[config.mk]
export PLATFORM = asap7
export DESIGN_NAME = tx_arbiter
export DESIGN_NICKNAME = d
export VERILOG_FILES = /design/src/rtl/tx_arbiter_pkg.sv /design/src/rtl/tx_arbiter_rr_arbiter.sv /design/src/rtl/tx_arbiter.sv
export SDC_FILE = /design/constraint.sdc
export NUM_CORES = 1
export LEC_CHECK = 0
export BUFFER_PORTS_ARGS = -buffer_cell BUFx2_ASAP7_75t_R
export CORE_MARGIN = 1
export CORE_UTILIZATION = 40
export CORNER = BC
export CTS_BUF_LIST = BUFx16f_ASAP7_75t_R
export DETAILED_ROUTE_END_ITERATION = 12
export GPL_TIMING_DRIVEN = 0
export PLACE_DENSITY_LB_ADDON = 0.05
export RECOVER_POWER = 100
export SYNTH_ARGS = -nofsm -noshare
export SYNTH_HDL_FRONTEND = slang
export SYNTH_SLANG_ARGS = --single-unit
[constraint.sdc]
# times in ps, capacitances in fF
create_clock -name clk -period 180 [get_ports clk]
set_clock_uncertainty 10 [all_clocks]
set_input_delay 27 -clock clk [delete_from_list [all_inputs] [get_ports clk]]
set_output_delay 27 -clock clk [all_outputs]
set_load 3 [all_outputs]
[src/rtl/tx_arbiter_pkg.sv]
// tx_arbiter_pkg: shared definitions for the transmit arbiter.
//   PAYLOAD_W        - payload width carried per requester / per frame
//   FRAME_CYCLES_DEF - clocks per transmitter frame (idle, start, data, parity)
//   state_e          - arbiter FSM state encoding
package tx_arbiter_pkg;

  localparam int PAYLOAD_W = 7;

  // One idle bit, one start bit, PAYLOAD_W data bits, one parity bit.
  localparam int FRAME_CYCLES_DEF = 1 + 1 + PAYLOAD_W + 1;

  typedef enum logic {
    S_IDLE = 1'b0,
    S_WAIT = 1'b1
  } state_e;

endpackage

[src/rtl/tx_arbiter_rr_arbiter.sv]
// rr_arbiter: combinational round-robin pick.
//   req_i    - request vector
//   ptr_i    - highest-priority index
//   winner_o - first asserted request at ptr, ptr+1, ... (mod N_REQ)
//   valid_o  - any request asserted
module rr_arbiter #(
  parameter  int N_REQ = 4,
  localparam int IDX_W = $clog2(N_REQ)
) (
  input  logic [N_REQ-1:0] req_i,
  input  logic [IDX_W-1:0] ptr_i,
  output logic [IDX_W-1:0] winner_o,
  output logic             valid_o
);

  // Rotate so bit 0 is the request at ptr; the lowest set bit then wins.
  logic [N_REQ-1:0] rot;
  logic [IDX_W:0]   sum;

  assign rot     = N_REQ'({req_i, req_i} >> ptr_i);
  assign valid_o = |req_i;

  // Scan downwards so the lowest rotated offset is the last (winning) write.
  always_comb begin
    winner_o = '0;
    sum      = '0;
    for (int k = N_REQ-1; k >= 0; k--) begin
      if (rot[k]) begin
        sum = {1'b0, ptr_i} + (IDX_W+1)'(k);
        if (sum >= (IDX_W+1)'(N_REQ)) sum = sum - (IDX_W+1)'(N_REQ);
        winner_o = sum[IDX_W-1:0];
      end
    end
  end

endmodule

[src/rtl/tx_arbiter.sv]
// tx_arbiter: shares one serial transmitter between N_REQ requesters.
//   clk, rstn - clock, async active-low reset
//   req       - per-requester request, held with data stable until ack
//   data_in   - requester i payload in [7i+6:7i]
//   ack       - one-hot pulse, payload of that requester latched
//   tx_start  - one-cycle launch pulse to the transmitter
//   tx_data   - latched payload, stable for the whole frame
//   grant_id  - index of the last granted requester
//   busy      - frame in flight
//   tx_done   - one-cycle pulse when the spacing window closes
// Launches are spaced FRAME_CYCLES apart under continuous load: one launch
// cycle, FRAME_CYCLES-2 countdown cycles, one tx_done cycle back into IDLE.
module tx_arbiter
  import tx_arbiter_pkg::*;
#(
  parameter  int N_REQ        = 4,
  parameter  int FRAME_CYCLES = FRAME_CYCLES_DEF,
  localparam int IDX_W        = $clog2(N_REQ)
) (
  input  logic                       clk,
  input  logic                       rstn,
  input  logic [N_REQ-1:0]           req,
  input  logic [PAYLOAD_W*N_REQ-1:0] data_in,
  output logic [N_REQ-1:0]           ack,
  output logic                       tx_start,
  output logic [PAYLOAD_W-1:0]       tx_data,
  output logic [IDX_W-1:0]           grant_id,
  output logic                       busy,
  output logic                       tx_done
);

  localparam int CNT_W = $clog2(FRAME_CYCLES);

  state_e               state_q;
  logic [CNT_W-1:0]     cnt_q;
  logic [IDX_W-1:0]     ptr_q, ptr_d;
  logic [IDX_W-1:0]     win_idx;
  logic                 win_vld;
  logic [PAYLOAD_W-1:0] win_data;

  rr_arbiter #(.N_REQ(N_REQ)) u_rr (
    .req_i   (req),
    .ptr_i   (ptr_q),
    .winner_o(win_idx),
    .valid_o (win_vld)
  );

  always_comb begin
    win_data = '0;
    for (int i = 0; i < N_REQ; i++)
      if (win_idx == IDX_W'(i)) win_data = data_in[i*PAYLOAD_W +: PAYLOAD_W];
  end

  assign ptr_d = (win_idx == IDX_W'(N_REQ-1)) ? '0 : win_idx + 1'b1;

  always_ff @(posedge clk or negedge rstn) begin
    if (!rstn) begin
      state_q  <= S_IDLE;
      cnt_q    <= '0;
      ptr_q    <= '0;
      tx_start <= 1'b0;
      ack      <= '0;
      tx_data  <= '0;
      grant_id <= '0;
      busy     <= 1'b0;
      tx_done  <= 1'b0;
    end else begin
      tx_start <= 1'b0;
      ack      <= '0;
      tx_done  <= 1'b0;
      case (state_q)
        S_IDLE: begin
          // req is only looked at here; changes during WAIT are ignored.
          if (win_vld) begin
            tx_data  <= win_data;
            tx_start <= 1'b1;
            ack      <= N_REQ'(1) << win_idx;
            grant_id <= win_idx;
            busy     <= 1'b1;
            cnt_q    <= CNT_W'(FRAME_CYCLES-2);
            ptr_q    <= ptr_d;
            state_q  <= S_WAIT;
          end
        end
        S_WAIT: begin
          if (cnt_q != '0) begin
            cnt_q <= cnt_q - 1'b1;
          end else begin
            busy    <= 1'b0;
            tx_done <= 1'b1;
            state_q <= S_IDLE;
          end
        end
        default: state_q <= S_IDLE;
      endcase
    end
  end

endmodule

==> results of run 1 <==
## synth_stat cells
master / count
NOR2x1: 4
AO21x1: 10
AO32x1: 1
OR2x2: 2
AOI22x1: 1
DFFASRHQNx1: 23
AOI221x1: 1
OR3x1: 2
AND2x4: 1
AO31x2: 1
OAI21x1: 1
BUFx2: 4
OR4x1: 2
AND2x2: 17
INVx1: 27
OA211x2: 6
BUFx6f: 2
OAI22x1: 1
AO211x2: 2
BUFx12f: 1
AOI21x1: 3
XOR2x2: 1
NAND2x1: 1
AO221x1: 15
AND4x1: 1
AND3x1: 7
TIEHIx1: 1
OA21x2: 3
## final cells by class
class                   instances  area (um2)
flip-flops and latches         23        8.72
inverters                      27        1.20
well taps                      50        1.46
clock buffers                   3       0.962
tie cells                      23        1.01
repair buffers                 56        4.18
multi-input cells              83        9.35
plain buffers                   7       0.933
fillers                       280        19.5
clock inverters                 1      0.0875
## worst paths after layout
path,start,slack (ps),endpoint
setup / recovery,ptr_q[1],-30,tx_data[6]
hold / removal,rstn,7,tx_data[5]
setup reg to reg,ptr_q[1],-30,tx_data[6]
hold reg to reg,busy,29,busy
max in group asynchronous,rstn,132,grant_id[1]
min in group clk,data_in[17],15,tx_data[3]
## worst register-to-register path: stages (launching register included)
cell         delay, ps
DFFASRHQNx1         42
BUFx6f              18
AND2x4              14
AO21x1              17
AO221x1             27
BUFx6f              17
BUFx12f             13
AO221x1             22
OA211x2             25
## sequential cells by signal, indices dropped and copies added, names as in the netlist
register,count
ptr_q,2
busy,1
cnt_q,4
state_q,1
tx_data,7
ack,4
grant_id,2
tx_done,1
tx_start,1
## timing repair
item,CTS,global route
hold buffers,1,0
cloned,2,0
gates resized for setup,4,0
endpoints found under the hold margin,2,0
pin swaps,1,2
setup buffers,3,1
setup endpoints to repair,13,13
## where the power goes
part           internal [mW]  switching [mW]  total, mW
Sequential             0.316          0.0421      0.358
Clock                  0.156          0.0782      0.234
Combinational          0.342           0.339      0.681
Total                  0.813           0.460       1.27
## layout by cell type (no fill, tap or decap), types with 2 or more instances in the layout
cell type     n
BUFx2        53
INVx1        26
DFFASRHQNx1  23
TIEHIx1      23
AND2x2       17
AO221x1      15
AO21x1       10
AND3x1        7
OA211x2       6
BUFx3         5
NOR2x1        4
BUFx6f        3
AOI21x1       3
OA21x2        3
BUFx16f       3
OR4x1         2
AO211x2       2
OR3x1         2
OR2x2         2
## kinds of logic (layout without fill, tap and decap cells)
| group | after synthesis | in the layout | share of synthesized area |
|---|---|---|---|
| simple gates | 37 | 37 | 0.166 |
| xor+xnor | 1 | 1 | 0.00797 |
| buf+inv | 34 | 94 | 0.101 |
| other cells | 1 | 23 | 0.00217 |
| flops | 23 | 23 | 0.433 |
| compound gates | 45 | 45 | 0.290 |
## metal layers
metal,routed length [um],vias to the layer above,global-route usage
M7,0,-,0
M6,0,0,0
M5,43,0,0.0368
M4,34,41,0.0222
M3,210,91,0.137
M2,163,865,0.151
M1,-,633,-
==> flow_summary.yaml, run 1 <==
global_routing:
  grt_pass1_wl_um: 722
  globalRouteOverflowTotal: 0
  grt_max_degree: 24
  grt_pass1_vias: 1604
  grt_util_all_layers: 0.0708
sta:
  setup-tns-final_ps: -335
  fin_crit_ps: 210
  worst_pin_slew_ps: 80.8
  finalCritPeriodShare: 1.17
  hold_viol_final: 0
  setup_viol: 14
  slew-limit-headroom: 0.747
  finalWorstSetupSlack_ps: -30.4
  holdWs_ps: 6.72
  rsz0062_at_grt: "yes"
  maxSlewViolCount: 0
  max_freq_mhz: 4750
detailed_routing:
  totalWireLength_um: 451
  ant_nets: 0
  viasPerCell: 5.97
  wl_per_cell_um: 1.65
  drc: 0
  dr.first_iter.drc_count: 22
  vias: 1630
  dr.pass1.iters: 3
cells_and_area:
  final_util: 0.589
  syn_to_final_growth_pct: 38.5
  fin_cells: 273
  drive_gt1_frac: 0.453
  num_antenna_cells: 0
  nNetsFinal: 258
  design_area_um2: 27.9
floorplanning:
  dieArea_um2: 82.7
  fp.dieH_um: 9.09
  coreArea_um2: 47.4
  ios: 50
  chipWidth_um: 9.09
  rows: 25
  start_util: 0.425
setup_path:
  worstPathArrival_ps: 226
  cp.depth: 8
  cpPeakStageDelay_ps: 42
  criticalPathCategory: "flip-flop to flip-flop"
  critPathMaxFanout: 6
  cp_top_family: "compound AO/OA/AOI/OAI gates"
  crit_chain: "BUFx6f, AND2x4, AO21x1, AO221x1, BUFx6f, BUFx12f, AO221x1, OA211x2"
  ff2ff_path_depth: 8
  cp.required_ps: 195
  worstSetupEndpointType: "flip-flop"
  cp-start-kind: "flip-flop"
  slowest_stage: "DFFASRHQNx1"
  crit_buf_inv: 3
synth:
  ys_seq_area_frac: 0.433
  synth_cell_types: 28
  ys_warn_count: 1
  synth.cell_area_um2: 20.1
  syn_inst: 141
  yosysTopAreaCell: "DFFASRHQNx1"
  ys_seq_elements: 23
  yosys-top-cells-area: "DFFASRHQNx1 (43%), AO221x1 (11%), AND2x2 (7.4%), INVx1 (5.9%), AO21x1 (4.3%)"
  synth_top_area_share: 0.433
  synth_area_per_cell_um2: 0.143
pwr:
  ir_worst_vdd_mv: 8.96
  p_total_mw: 1.27
  power_density_mw_per_mm2: 45600
  power_leakage_nw: 13.6
outcome:
  violations: "setup timing"
  status: "finished with violations"
hold_path:
  hp-class: "input pin to async pin"
cts:
  h-tree-depth: 1
  cts-root-buf: "BUFx16f"
  clk_latency_ps: 29
  cts_sinks: 23
  cts-buffers-inserted: 3
  clk_pin_slew_ps: 9
  cts_buffer_depth: 2
  cts_tree: "done"
placed_design:
  dp_hpwl_um: 352
  place_area_um2: 26.1
  place_ws_ps: -35.0
  port_buffers: 49
  routabilityCongestion: 0.520
  dp.cells: 262
run:
  drv_cap: 0
Power figures use the tool's default switching activity.
==> run 2: changes to the inputs <==
- CORE_UTILIZATION: 40 -> 46
- CTS_BUF_LIST: BUFx16f_ASAP7_75t_R -> not set
- SETUP_SLACK_MARGIN: not set -> 40.0
==> run 2 against run 1 <==
Net effect:
- the run still ends with setup timing unresolved
- final cell count rose by 12%
- wire length grew 16%
- first-iteration DRC count rose to 3.1 times the previous value
- register-to-register slack about the same
- hold slack improved by 0.34 ps
- via count rose by 12%
- global-route usage increased by 1.5 points
- die area fell by 10%
- sequential cell count did not move
- largest cell class unchanged
==> flow_summary.yaml, run 2 (synthesis gave the netlist of run 1 again) <==
global_routing:
  grt_pass1_wl_um: 824
  grt_max_degree: 23
  globalRouteOverflowTotal: 0
  grt_util_all_layers: 0.0859
  grt_pass1_vias: 1791
sta:
  hold_viol_final: 0
  slew-limit-headroom: 0.774
  holdWs_ps: 7.06
  worst_pin_slew_ps: 72.2
  rsz0062_at_grt: "yes"
  fin_crit_ps: 210
  finalWorstSetupSlack_ps: -30.3
  finalCritPeriodShare: 1.17
  maxSlewViolCount: 0
  max_freq_mhz: 4750
  setup-tns-final_ps: -323
  setup_viol: 13
run:
  drv_cap: 0
floorplanning:
  dieArea_um2: 74.2
  ios: 50
  rows: 24
  coreArea_um2: 42.7
  start_util: 0.472
  chipWidth_um: 8.62
  fp.dieH_um: 8.62
cells_and_area:
  drive_gt1_frac: 0.543
  largest_reg_flops: 7
  multiInputGateArea_um2: 9.81
  design_area_um2: 31.1
  register_area_um2: 8.72
  fillCellCount: 237
  regMostFlops: "tx_data"
  fin_cells: 306
  final_common_cell: "BUFx2"
  num_antenna_cells: 0
  layout_common_cells: "BUFx2 (60), INVx1 (25), BUFx3 (24)"
  largest_registers: "tx_data (7), ack (4), cnt_q (4)"
  nNetsFinal: 293
  syn_to_final_growth_pct: 54.5
detailed_routing:
  wl_per_cell_um: 1.71
  viasPerCell: 5.94
  dr_wl_m3_um: 261
  ant_nets: 0
  vias: 1818
  m4_length_um: 47
  wl_m2_um: 180
  dr.first_iter.drc_count: 69
  dr.pass1.iters: 4
  drc: 0
  totalWireLength_um: 524
setup_path:
  worstSetupEndpointType: "flip-flop"
  worstReg2RegEnd: "ptr_q[1]"
  r2r_setup_slack_ps: -30
  cp.required_ps: 196
  ff2ff_path_depth: 8
  criticalPathCategory: "flip-flop to flip-flop"
  worstPathArrival_ps: 227
  cp-start-kind: "flip-flop"
  critPathMaxFanout: 5
  rr_startpoint: "ptr_q[1]"
pwr:
  power_leakage_nw: 16.3
  ir_worst_vdd_mv: 8.06
  power_density_mw_per_mm2: 45000
placed_design:
  dp_hpwl_um: 352
  place_area_um2: 26.1
  routabilityCongestion: 0.522
  port_buffers: 49
  dp.cells: 260
outcome:
  status: "finished with violations"
  violations: "setup timing"
cts:
  clk_latency_ps: 35
  clk_pin_slew_ps: 31
  cts_tree: "done"
  cts_sinks: 23
  cts-buffers-inserted: 3
  cts-root-buf: "BUFx2"
  cts_buffer_depth: 2
  h-tree-depth: 1
hold_path:
  hold_end: "tx_data[3]"
  hp-class: "input pin to flip-flop"
  min_path_cells: 3
  hp-start: "data_in[17]"
-- run 2: changes by cell type in the layout (fill, tap and decap cells not counted), sizes merged --
cell   change
AO211      +1
BUF       +34
-- run 2: cell type report --
cell class                      count  area share
Sequential cell                    23       0.280
Multi-Input combinational cell     84       0.315
Timing Repair inverter              1     0.00234
Tap cell                           48      0.0450
Clock buffer                        4     0.00937
Timing Repair Buffer               89       0.246
Buffer                              7      0.0295
Tie cell                           23      0.0323
Inverter                           27      0.0398
-- run 2: repair_timing --
| action | CTS | global route |
|---|---|---|
| gates resized for setup | 36 | 9 |
| endpoints found under the setup margin | 32 | 35 |
| pin swaps | 13 | 11 |
| hold buffers | 3 | 0 |
| gates cloned | 3 | 0 |
| setup buffers | 25 | 11 |
| endpoints found under the hold margin | 23 | 0 |
-- run 2: where the power goes --
group          switching, mW  internal [mW]
Combinational          0.425          0.537
Clock                 0.0605         0.0299
Sequential            0.0341          0.313
Total                  0.520          0.880
-- run 2: worst max path at each step --
stage                       to      from  cells past startpoint  slack (ps)
floorplan             ptr_q[1]  ptr_q[1]                      8         -22
global placement      ptr_q[1]  ptr_q[1]                      8         -30
detailed placement    ptr_q[1]  ptr_q[1]                      8         -32
CTS                 tx_data[3]  ptr_q[1]                      8         -28
global route        tx_data[3]  ptr_q[1]                      8         -32
finish                ptr_q[1]  ptr_q[1]                      8         -30
-- run 2: per-layer routing --
layer | share of wire | vias to the layer above | global-route usage
M2 | 0.34 | 964 | 0.180
M4 | 0.090 | 30 | 0.0223
M5 | 0.065 | 0 | 0.0365
M1 | - | 706 | -
M7 | 0 | - | 0
M6 | 0 | 0 | 0
M3 | 0.50 | 118 | 0.179
-- run 2: worst max-delay path: stages, from the launching register on --
cell and delay, ps:
DFFASRHQNx1 47, BUFx6f 17, AND2x4 13, AO21x1 18
AO221x1 25, BUFx6f 16, BUFx12f 14, XOR2x2 23
OA21x2 15
-- run 2: metrics by stage --
step,util,power [mW],setup slack [ps]
after floorplan,-,0.872,-22.3
after global placement,0.612,0.997,-29.8
after detailed placement,0.612,1.01,-31.9
after CTS,0.713,1.36,-28.1
after global routing,0.729,1.44,-32.4
final,0.729,1.40,-30.3
==> run 3: changes to the inputs <==
- HOLD_SLACK_MARGIN: not set -> 8.0
==> run 3 against run 2 <==
Net effect:
- the flow still finishes with violations (setup timing)
- wire length down 0.19%
- sequential power about the same
- global-route usage about the same
- hold slack better by 3.4 ps
- register-to-register slack about the same
- sequential share of layout area down 0.066 points
- clock power is 1% lower
- worst setup slack better by 0.24 ps
- first-iteration DRC count fell by 1.4%
==> flow_summary.yaml, run 3 (synthesis gave the netlist of run 1 again) <==
cells_and_area:
  regMostFlops: "tx_data"
  fillCellCount: 237
  layout_common_cells: "BUFx2 (61), INVx1 (25), BUFx3 (24)"
  largest_reg_flops: 7
  nNetsFinal: 294
  num_antenna_cells: 0
  drive_gt1_frac: 0.544
  syn_to_final_growth_pct: 54.9
  multiInputGateArea_um2: 9.81
  final_common_cell: "BUFx2"
  register_area_um2: 8.72
  design_area_um2: 31.2
  largest_registers: "tx_data (7), ack (4), cnt_q (4)"
  fin_cells: 307
setup_path:
  cp.required_ps: 193
  criticalPathCategory: "flip-flop to flip-flop"
  critPathMaxFanout: 5
  cp-start-kind: "flip-flop"
  worstSetupEndpointType: "flip-flop"
  worstPathArrival_ps: 223
detailed_routing:
  drc: 0
  wl_m2_um: 184
  totalWireLength_um: 523
  ant_nets: 0
  dr.first_iter.drc_count: 68
  m4_length_um: 43
  dr_wl_m3_um: 259
  viasPerCell: 6.10
  wl_per_cell_um: 1.70
  dr.pass1.iters: 4
  vias: 1874
floorplanning:
  ios: 50
  coreArea_um2: 42.7
  start_util: 0.472
  rows: 24
  fp.dieH_um: 8.62
  dieArea_um2: 74.2
  chipWidth_um: 8.62
global_routing:
  grt_max_degree: 24
  grt_util_all_layers: 0.0864
  grt_pass1_vias: 1810
  globalRouteOverflowTotal: 0
  grt_pass1_wl_um: 830
cts:
  clk_pin_slew_ps: 30
  cts_tree: "done"
  cts_sinks: 23
  clk_latency_ps: 35
  cts-root-buf: "BUFx2"
  cts_buffer_depth: 2
  h-tree-depth: 1
  cts-buffers-inserted: 3
pwr:
  power_leakage_nw: 16.3
  switching_share: 0.371
  power_density_mw_per_mm2: 44900
  pwr-share-seq: 0.248
  combinationalPowerShare: 0.688
  clkPwrFrac: 0.064
  ir_worst_vdd_mv: 8.01
  p_switching_mw: 0.519
  p_total_mw: 1.40
  intPower_mw: 0.881
placed_design:
  dp_hpwl_um: 352
  dp.cells: 260
  routabilityCongestion: 0.522
  port_buffers: 49
  place_area_um2: 26.1
sta:
  hold_viol_final: 0
  rsz0062_at_grt: "yes"
  finalWorstSetupSlack_ps: -30.1
  maxSlewViolCount: 0
  max_freq_mhz: 4760
  fin_crit_ps: 210
  finalCritPeriodShare: 1.17
  setup-tns-final_ps: -321
  slew-limit-headroom: 0.763
  setup_viol: 13
  worst_pin_slew_ps: 75.9
outcome:
  violations: "setup timing"
  status: "finished with violations"
run:
  drv_cap: 0
hold_path:
  hp-class: "input pin to async pin"
==> run 3: changes by cell type in the layout (fill, tap and decap cells not counted), sizes merged <==
| cell | before | now |
|---|---|---|
| BUF | 100 | 101 |
==> run 3: worst paths after layout <==
path	start	slack, ps	endpoint	depth (start not counted)
worst max-delay path	ptr_q[1]	-30	tx_data[3]	8
worst min-delay path	rstn	10	cnt_q[3]	3
worst max register to register	ptr_q[1]	-30	tx_data[3]	8
worst min register to register	busy	40	busy	2
max in group asynchronous	rstn	132	tx_data[3]	3
min in group clk	data_in[16]	15	tx_data[2]	3
==> run 3: what timing repair did <==
| item | in CTS | in global routing |
|---|---|---|
| gates cloned | 3 | 0 |
| endpoints found under the setup margin | 32 | 35 |
| endpoints found under the hold margin | 24 | 0 |
| setup buffers | 25 | 11 |
| hold buffers | 4 | 0 |
| pin swaps | 13 | 11 |
| gates resized for setup | 36 | 9 |
==> run 3: layer usage <==
layer / vias up / share of wire / global-route usage
M1: 708 / - / -
M2: 994 / 0.35 / 0.181
M3: 140 / 0.50 / 0.179
M4: 32 / 0.082 / 0.0223
M5: 0 / 0.069 / 0.0388
M6: 0 / 0 / 0
M7: - / 0 / 0
==> run 3: power groups by stage <==
| stage | registers, mW | logic [mW] | clock network, mW |
|---|---|---|---|
| after floorplan | 0.358 | 0.514 | 0 |
| after global placement | 0.361 | 0.637 | 0 |
| after detailed placement | 0.363 | 0.647 | 0 |
| after CTS | 0.350 | 0.917 | 0.0898 |
| after global routing | 0.351 | 0.998 | 0.0937 |
| final | 0.347 | 0.963 | 0.0892 |
==> run 3: critical path, cell delays in order, from the launching register on <==
cell and delay [ps]:
DFFASRHQNx1 47, BUFx6f 16, AND2x4 14, AO21x1 14
AO221x1 24, BUFx6f 16, BUFx6f 15, AO221x1 21
AND3x1 18
==> run 3: layout make-up <==
cell class / count / area share
timing repair inverter: 1 / 0.00234
multi-input combinational: 84 / 0.315
buffer: 7 / 0.0295
timing repair buffer: 90 / 0.248
tie: 23 / 0.0323
sequential: 23 / 0.280
clock buffer: 4 / 0.00935
tap: 48 / 0.0449
inverter: 27 / 0.0397
==> run 3: per-stage QoR <==
| step | utilization | hold WS [ps] | setup slack, ps |
|---|---|---|---|
| final | 0.731 | 10.4 | -30.1 |
| after global routing | 0.731 | 11.6 | -32.4 |
| after CTS | 0.715 | 11.2 | -28.1 |
| after detailed placement | 0.612 | 28.7 | -31.9 |
| after global placement | 0.612 | 28.2 | -29.8 |
| after floorplan | - | 0.0965 | -22.3 |
